<file path="config.mk">
export PLATFORM = ihp-sg13g2
export DESIGN_NAME = decoder_scan_nx_flat
export DESIGN_NICKNAME = d
export VERILOG_FILES = /design/src/rtl/decoder_scan_nx_if.sv /design/src/rtl/decoder_scan_nx.sv /design/src/flat_wrapper.sv
export SDC_FILE = /design/constraint.sdc
export NUM_CORES = 1
export LEC_CHECK = 0
export ABC_AREA = 1
export ABC_CLOCK_PERIOD_IN_PS = 1800
export BUFFER_PORTS_ARGS = -buffer_cell sg13g2_buf_2
export CAP_MARGIN = 20
export CORE_UTILIZATION = 35
export CTS_CLUSTER_DIAMETER = 120
export DETAILED_ROUTE_END_ITERATION = 10
export PLACE_DENSITY_LB_ADDON = 0.15
export SKIP_LAST_GASP = 1
export SLEW_MARGIN = 40
export SYNTH_ARGS = -nofsm -noshare
export SYNTH_HDL_FRONTEND = slang
export SYNTH_SLANG_ARGS = --single-unit
</file>
<file path="constraint.sdc">
create_clock -name clk -period 1.8 [get_ports clk]
set_input_delay 0.36 -clock clk [delete_from_list [all_inputs] [get_ports clk]]
set_output_delay 0.36 -clock clk [all_outputs]
set_load 0.005 [all_outputs]
</file>
<file path="src/rtl/decoder_scan_nx_if.sv">
// Interface bundling the control inputs and decoded outputs of decoder_scan_nx.
//   master: drives en, mode, sel, load, dwell; observes out, idx, out_valid, wrap
//   slave : the decoder itself (receives the controls, drives the outputs)
interface decoder_scan_nx_if #(
  parameter int N       = 3,
  parameter int DWELL_W = 8
);
  localparam int OUTS = 1 << N;

  logic               en;
  logic [1:0]         mode;
  logic [N-1:0]       sel;
  logic               load;
  logic [DWELL_W-1:0] dwell;
  logic [OUTS-1:0]    out;
  logic [N-1:0]       idx;
  logic               out_valid;
  logic               wrap;

  modport master (
    output en, mode, sel, load, dwell,
    input  out, idx, out_valid, wrap
  );

  modport slave (
    input  en, mode, sel, load, dwell,
    output out, idx, out_valid, wrap
  );
endinterface

</file>
<file path="src/rtl/decoder_scan_nx.sv">
// N-to-2^N registered decoder with one-hot, thermometer and auto-scan modes.
//   clk    : rising-edge clock
//   rst_n  : asynchronous active-low reset
//   bus    : decoder_scan_nx_if.slave
//            en        global enable (0 blanks outputs, pauses scan)
//            mode      00 one-hot, 01 thermometer, 10 scan, 11 blank
//            sel/load  index capture
//            dwell     extra cycles per scan position
//            out       decoded lines, idx current index
//            out_valid out carries a decoded value
//            wrap      one-cycle pulse on scan wrap OUTS-1 -> 0
module decoder_scan_nx #(
  parameter int N       = 3,
  parameter int DWELL_W = 8
) (
  input logic             clk,
  input logic             rst_n,
  decoder_scan_nx_if.slave bus
);
  localparam int OUTS = 1 << N;

  localparam logic [1:0] MODE_THERM = 2'b01;
  localparam logic [1:0] MODE_SCAN  = 2'b10;
  localparam logic [1:0] MODE_RSVD  = 2'b11;

  logic [N-1:0]       idx_q, idx_n;
  logic [DWELL_W-1:0] cnt_q, cnt_n;
  logic [OUTS-1:0]    out_q, out_n;
  logic               valid_q, valid_n;
  logic               wrap_q, wrap_n;
  logic               active;

  assign active = bus.en && (bus.mode != MODE_RSVD);

  always_comb begin
    // Blanked: idx and cnt hold so a paused scan resumes exactly where it left off.
    idx_n   = idx_q;
    cnt_n   = cnt_q;
    wrap_n  = 1'b0;
    valid_n = 1'b0;
    out_n   = '0;

    if (active) begin
      valid_n = 1'b1;
      if (bus.mode == MODE_SCAN) begin
        if (bus.load) begin
          idx_n = bus.sel;
          cnt_n = '0;
        end else if (cnt_q >= bus.dwell) begin
          // >= rather than == so lowering dwell below cnt advances immediately.
          cnt_n  = '0;
          idx_n  = idx_q + N'(1);
          wrap_n = &idx_q;
        end else begin
          cnt_n = cnt_q + DWELL_W'(1);
        end
      end else begin
        cnt_n = '0;
        if (bus.load) idx_n = bus.sel;
      end

      // Render from the next index so the output tracks idx with no extra lag.
      for (int i = 0; i < OUTS; i++) begin
        if (bus.mode == MODE_THERM) out_n[i] = (i <= int'(idx_n));
        else                        out_n[i] = (i == int'(idx_n));
      end
    end
  end

  always_ff @(posedge clk or negedge rst_n) begin
    if (!rst_n) begin
      idx_q   <= '0;
      cnt_q   <= '0;
      out_q   <= '0;
      valid_q <= 1'b0;
      wrap_q  <= 1'b0;
    end else begin
      idx_q   <= idx_n;
      cnt_q   <= cnt_n;
      out_q   <= out_n;
      valid_q <= valid_n;
      wrap_q  <= wrap_n;
    end
  end

  assign bus.out       = out_q;
  assign bus.idx       = idx_q;
  assign bus.out_valid = valid_q;
  assign bus.wrap      = wrap_q;
endmodule

</file>
<file path="src/flat_wrapper.sv">
// flat-port wrapper written by rule: the top's interface ports become plain ports
module decoder_scan_nx_flat 
#(
  parameter int N       = 3,
  parameter int DWELL_W = 8
)
  (clk, rst_n, bus_en, bus_mode, bus_sel, bus_load, bus_dwell, bus_out, bus_idx, bus_out_valid, bus_wrap);
  decoder_scan_nx_if #(.N(N), .DWELL_W(DWELL_W)) bus_i ();
  input logic clk;
  input logic rst_n;
  input wire logic [$bits(bus_i.en)-1:0] bus_en;
  input wire logic [$bits(bus_i.mode)-1:0] bus_mode;
  input wire logic [$bits(bus_i.sel)-1:0] bus_sel;
  input wire logic [$bits(bus_i.load)-1:0] bus_load;
  input wire logic [$bits(bus_i.dwell)-1:0] bus_dwell;
  output wire logic [$bits(bus_i.out)-1:0] bus_out;
  output wire logic [$bits(bus_i.idx)-1:0] bus_idx;
  output wire logic [$bits(bus_i.out_valid)-1:0] bus_out_valid;
  output wire logic [$bits(bus_i.wrap)-1:0] bus_wrap;
  assign bus_i.en = bus_en;
  assign bus_i.mode = bus_mode;
  assign bus_i.sel = bus_sel;
  assign bus_i.load = bus_load;
  assign bus_i.dwell = bus_dwell;
  assign bus_out = bus_i.out;
  assign bus_idx = bus_i.idx;
  assign bus_out_valid = bus_i.out_valid;
  assign bus_wrap = bus_i.wrap;
  decoder_scan_nx #(.N(N), .DWELL_W(DWELL_W)) u_core (.clk(clk), .rst_n(rst_n), .bus(bus_i));
endmodule
</file>
==> metrics.csv, run 1 <==
stage,metric,value,unit
grt,first-pass GRT wire length,6330,um
placement,IO buf count,29,
sta,worst slew pin tran,0.329,ns
synthesis,sequential-to-total area share from yosys stat,0.492,
sta,"Hold Vio Cnt, Final",0,
sta,final count of pins violating max slew,0,
sta,max_slew headroom,0.869,
pwr,Switching Fraction,0.184,
clocking,CTS tree,done,
clocking,clk slew on worst S/H paths,0.04,ns
grt,vias in the first global route,1119,
grt,largest net degree at the start of global routing,9,
final_layout,diode count,0,
routing,routed via count,1010,
clocking,Root Driver,buf_4,
sta,Fmax,706,MHz
min_path,worst hold path type,flop to flop,
synthesis,Seq cells post-synth,21,
floorplan,TAP cells,0,
pwr,pwr dens,413,nW/um2
final_layout,"Core Util, Final",0.428,
final_layout,Final nets,210,
worst_setup_path,CP cell instances,"buf_2, inv_4, nor2_2, nor2_1, nand3_1, nand2_1, nand2_2, nand2_2, nand2_2, nand2_2, nand4_1, nand2_1, nand3_1, a21oi_2, nand2_2, nor2_1",
routing,DRC,0,
sta,pins over their fanout limit,0,
worst_setup_path,Critical Path Max Stage Delay,0.15,ns
worst_setup_path,Setup CP Type,input port to flop,
final_layout,layout cell share with drive strength beyond 1,0.268,
placement,Final HPWL DP,3050,um
synthesis,Ys Warns,1,
floorplan,Core ar.,5810,um2
clocking,H-tree depth,2,
pwr,Clock power frac,0.207,
clocking,# resized after CTS,0,
floorplan,chip width,112,um
pwr,logic gate share of total power,0.123,
synthesis,Yosys cell types,19,
clocking,cts hold-fix bufs,0,
routing,drt total wl,3700,um
run,max-cap viol count,0,
clocking,Clock Latency Late Sink,0.19,ns
routing,DRT antenna net count,0,
clocking,TritonCTS Sinks,21,
final_layout,Synth-to-Final Area Change,18.9,%
pwr,Psw,189,uW
worst_setup_path,CP Capture Type,flop,
pwr,Peak supply drop,0.00460,V
worst_setup_path,r2r setup slk,0.38,ns
grt,total global routing overflow,0,
floorplan,Die ar.,12600,um2
clocking,post-CTS setup buffer count,0,
synthesis,Mapped Cells,151,
clocking,Max Buffers Root-to-Sink,2,
worst_setup_path,Startpoint Class,input port,
worst_setup_path,CP max-delay cell,nand4_1,
routing,DRT iter0 DRCs,59,
sta,Post-Route Setup TNS,0,ns
synthesis,syn_area_per_cell,13.8,um2
worst_setup_path,Critical Path RT,1.87,ns
floorplan,Ports,30,
sta,unrepaired setup endpoints after global routing,no,
pwr,Sequential Power Share,0.670,
worst_setup_path,"critical path fanouts, max",4,
pwr,LEAKAGE,0.214,uW
floorplan,Rows,20,
synthesis,synthesized area,2090,um2
run_status,outcome,completed,
routing,drt via density,5.21,
grt,initial antenna violation count,0,
clocking,Num CTS Buffers,5,
sta,final clock skew,0.00530,ns
grt,Overall Global Routing Usage,0.0455,
routing,DR WL/cell,19.1,um
routing,Pre-antenna DRT Iters,4,
pwr,Internal Power,837,uW
sta,count of final setup violators,0,
synthesis,Mapped Nets,168,
sta,Final min period,1.42,ns
placement,GP Congestion,0.496,
worst_setup_path,CP most frequent cell,nand2_2,
floorplan,Die Y,112,um
sta,period utilization,0.787,
worst_setup_path,arrival time worst endpoint,1.48,ns
floorplan,Initial Utilization,0.360,
## cells by family (layout without fill, tap and decap cells)
family | Yosys count | after routing | synth area share
buffers and inverters | 24 | 67 | 0.0712
AO/OA/AOI/OAI | 14 | 14 | 0.0651
AND/OR/NAND/NOR | 90 | 90 | 0.358
XOR/XNOR | 2 | 2 | 0.0139
flip-flops | 21 | 21 | 0.492
## power by group through the flow
stage | sequential (uW) | clock (uW) | combinational [uW]
global route | 690 | 239 | 146
global placement | 695 | 0 | 128
detailed placement | 695 | 0 | 129
finish | 688 | 212 | 126
CTS | 687 | 219 | 129
floorplan | 693 | 0 | 70.2
## placed cells by master, fill, tap and decap left out, types with 3 or more instances in the layout
cell / instances
buf_1: 6
nand2_1: 30
inv_2: 4
nor3_1: 10
nor2_1: 22
inv_1: 21
nor2_2: 3
nor2b_1: 7
nand3_1: 5
nand2b_1: 3
buf_4: 5
o21ai_1: 8
a21oi_1: 3
nand2_2: 7
dfrbpq_1: 21
buf_2: 29
## area by class of cell
class,instances,area [um2]
fill,387,3320
sequential,21,1030
multi-input combinational,106,913
timing repair buffer,35,307
inverter,24,149
clock buffer,5,72.6
clock inverter,3,16.3
## synthesized netlist by cell type
master / instances / area (um2)
nand2_2: 7 / 76.2
nand2_1: 30 / 218
nor2_1: 22 / 160
inv_2: 4 / 29.0
inv_1: 18 / 98.0
inv_4: 2 / 21.8
nor2b_2: 1 / 12.7
o21ai_1: 8 / 72.6
dfrbpq_1: 21 / 1030
nand4_1: 2 / 21.8
a22oi_1: 2 / 21.7
nor3_1: 10 / 90.7
nor2b_1: 7 / 63.5
xnor2_1: 2 / 29.0
a21oi_1: 3 / 27.2
nand2b_1: 3 / 27.2
a21oi_2: 1 / 14.5
nand3_1: 5 / 45.4
nor2_2: 3 / 32.7
## worst paths after layout
path,startpoint,endpoint,cells past startpoint
max,bus_dwell[3],u_core.bus.out[6]$_DFF_PN0_,16
min,u_core.cnt_q[0]$_DFFE_PN0P_,u_core.cnt_q[0]$_DFFE_PN0P_,2
max reg2reg,u_core.cnt_q[3]$_DFFE_PN0P_,u_core.bus.out[6]$_DFF_PN0_,14
min reg2reg,u_core.cnt_q[0]$_DFFE_PN0P_,u_core.cnt_q[0]$_DFFE_PN0P_,2
max in group asynchronous,rst_n,u_core.cnt_q[4]$_DFFE_PN0P_,2
min in group asynchronous,rst_n,u_core.bus.idx[2]$_DFFE_PN0P_,1
## metal layers
metal	GRT usage	wire, um
Metal3	0.0780	1780
Metal2	0.108	1880
Metal4	0	44
Metal5	0	0
## sequential cells by signal, indices dropped and copies added, names as in the netlist
name,count
u_core.bus.out,8
u_core.bus.idx,3
u_core.cnt_q,8
u_core.bus.out_valid,1
u_core.bus.wrap,1
## per-stage QoR
step / instance area, um2 / total power (uW) / hold slack (ns) / setup slack (ns) / instances
floorplan: 2090 / 764 / 0.301 / 0.421 / 151
global placement: 2400 / 823 / 0.314 / 0.204 / 186
detailed placement: 2400 / 824 / 0.321 / 0.208 / 186
CTS: 2490 / 1040 / 0.335 / 0.392 / 194
global route: 2490 / 1080 / 0.349 / 0.174 / 194
finish: 2490 / 1030 / 0.332 / 0.383 / 194
## critical path: cells and delay by family
family | cells | cell delay, ns
simple gates | 13 | 0.90
compound gates | 1 | 0.13
buf+inv | 2 | 0.10
Note: power is estimated with default switching activity, not from simulation.
==> run 2: changes to the inputs <==
- ABC_CLOCK_PERIOD_IN_PS: 1800 -> 1300
- clock period: 1.8 -> 1.3 ns (I/O delays scaled with it)
==> metrics.csv, run 2 (synthesis gave the netlist of run 1 again) <==
stage,metric,value,unit
run_status,outcome,finished with violations,
run_status,failing checks,setup timing,
placement,Post-Place Worst Slack,-0.219,ns
final_layout,Reg area,1040,um2
placement,GP Congestion,0.496,
grt,total global routing overflow,0,
grt,GRT Metal3 Usage,0.0748,
final_layout,cell area after layout,2840,um2
clocking,H-tree depth,2,
sta,count of final setup violators,11,
sta,Post-Route Setup TNS,-0.625,ns
floorplan,Core ar.,5810,um2
final_layout,"Core Util, Final",0.489,
sta,unrepaired setup endpoints after global routing,yes,
clocking,Num CTS Buffers,5,
final_layout,"most common cell after layout, fill and taps aside",buf_1,
clocking,TritonCTS Sinks,21,
clocking,cts hold-fix bufs,0,
routing,drt total wl,3960,um
pwr,pwr dens,518,nW/um2
grt,first-pass GRT wire length,6340,um
grt,busiest grt layer,Metal2,
floorplan,Die ar.,12600,um2
sta,period utilization,1.07,
run,max-cap viol count,0,
final_layout,diode count,0,
placement,Final HPWL DP,3210,um
grt,largest net degree at the start of global routing,9,
clocking,clk slew on worst S/H paths,0.04,ns
routing,drt via density,4.89,
clocking,CTS tree,done,
routing,DRC,0,
sta,Hold WS,0.251,ns
final_layout,"commonest cells after routing, fill and taps aside","buf_1 (36), buf_2 (30), inv_1 (21)",
worst_setup_path,CP Capture Type,flop,
final_layout,Synth-to-Final Area Change,35.8,%
worst_setup_path,Critical Path RT,1.36,ns
sta,Final min period,1.39,ns
routing,Pre-antenna DRT Iters,4,
grt,Metal2 Usage GRT,0.113,
final_layout,Final nets,242,
routing,DRT iter0 DRCs,39,
grt,Metal4 global-route usage,0,
clocking,Root Driver,buf_4,
floorplan,TAP cells,0,
routing,routed via count,1106,
worst_setup_path,arrival time worst endpoint,1.45,ns
floorplan,Initial Utilization,0.360,
floorplan,Rows,20,
sta,final clock skew,0.00322,ns
worst_setup_path,"critical path fanouts, max",3,
worst_setup_path,Setup CP Type,flop to flop,
grt,initial antenna violation count,0,
final_layout,multi-input gate area in the final layout,1000,um2
grt,vias in the first global route,1142,
clocking,Max Buffers Root-to-Sink,2,
worst_setup_path,Startpoint Class,flop,
sta,max_slew headroom,0.915,
sta,"Hold Vio Cnt, Final",0,
routing,DR WL/cell,17.5,um
grt,Overall Global Routing Usage,0.0459,
min_path,worst hold path type,input port to flop,
placement,IO buf count,29,
sta,pins over their fanout limit,0,
final_layout,fillcell total,385,
floorplan,Die Y,112,um
clocking,Clock Latency Late Sink,0.19,ns
floorplan,chip width,112,um
routing,DRT antenna net count,0,
sta,setup ws final,-0.0908,ns
final_layout,layout cell share with drive strength beyond 1,0.358,
pwr,LEAKAGE,0.194,uW
floorplan,Ports,30,
sta,worst slew pin tran,0.212,ns
sta,final count of pins violating max slew,0,
pwr,Peak supply drop,0.00419,V
sta,Fmax,719,MHz
placement,placed inst area,2590,um2
[run 2: per-stage QoR]
| stage | std cells | power (uW) |
|---|---|---|
| after global placement | 210 | 1160 |
| after floorplan | 151 | 1060 |
| after detailed placement | 210 | 1160 |
| final | 226 | 1470 |
| after global routing | 226 | 1550 |
| after CTS | 221 | 1470 |
[run 2: power breakdown]
part	internal, uW	switching, uW
logic	109	119
clock network	148	141
registers	934	18.3
[run 2: timing repair]
action                                  CTS  global route
pin swaps                                 8             7
endpoints found under the setup margin   10            19
gates resized for setup                   8            20
setup buffers                             3             5
[run 2: worst paths after layout]
check                           depth (start not counted)                       endpoint  slack (ns)                         from
worst max register to register                         17  u_core.bus.idx[0]$_DFFE_PN0P_       -0.09  u_core.cnt_q[1]$_DFFE_PN0P_
worst min-delay path                                    3      u_core.bus.wrap$_DFF_PN0_        0.25                       bus_en
max in group asynchronous                               2    u_core.cnt_q[7]$_DFFE_PN0P_        0.75                        rst_n
worst min register to register                          2    u_core.cnt_q[6]$_DFFE_PN0P_        0.34  u_core.cnt_q[6]$_DFFE_PN0P_
worst max-delay path                                   17  u_core.bus.idx[0]$_DFFE_PN0P_       -0.09  u_core.cnt_q[1]$_DFFE_PN0P_
min in group asynchronous                               1    u_core.bus.out[5]$_DFF_PN0_        0.28                        rst_n
[run 2: final cells by class]
class / count / area share
clock buffer: 5 / 0.0256
clock inverter: 3 / 0.00575
inverter: 24 / 0.0537
multi-input combinational: 106 / 0.354
sequential: 21 / 0.365
timing repair buffer: 67 / 0.196
[run 2: worst max-delay path: stages (launching register included)]
cell and delay [ns]:
dfrbpq_2 0.20, nor2_2 0.04, nor2_2 0.05, nand3_1 0.11, nand2_2 0.05, nand2_2 0.05, nand2_2 0.03, nand2_2 0.05
nand2_2 0.03, buf_2 0.08, nand2_2 0.05, nand2_1 0.04, nand2_2 0.06, o21ai_1 0.12, nand2_1 0.10, buf_1 0.09
buf_1 0.06, o21ai_1 0.04
[run 2: metal layers]
metal	up-vias	wire [um]
Metal3	10	1770
Metal5	-	0
Metal1	642	-
Metal4	0	49
Metal2	454	2140
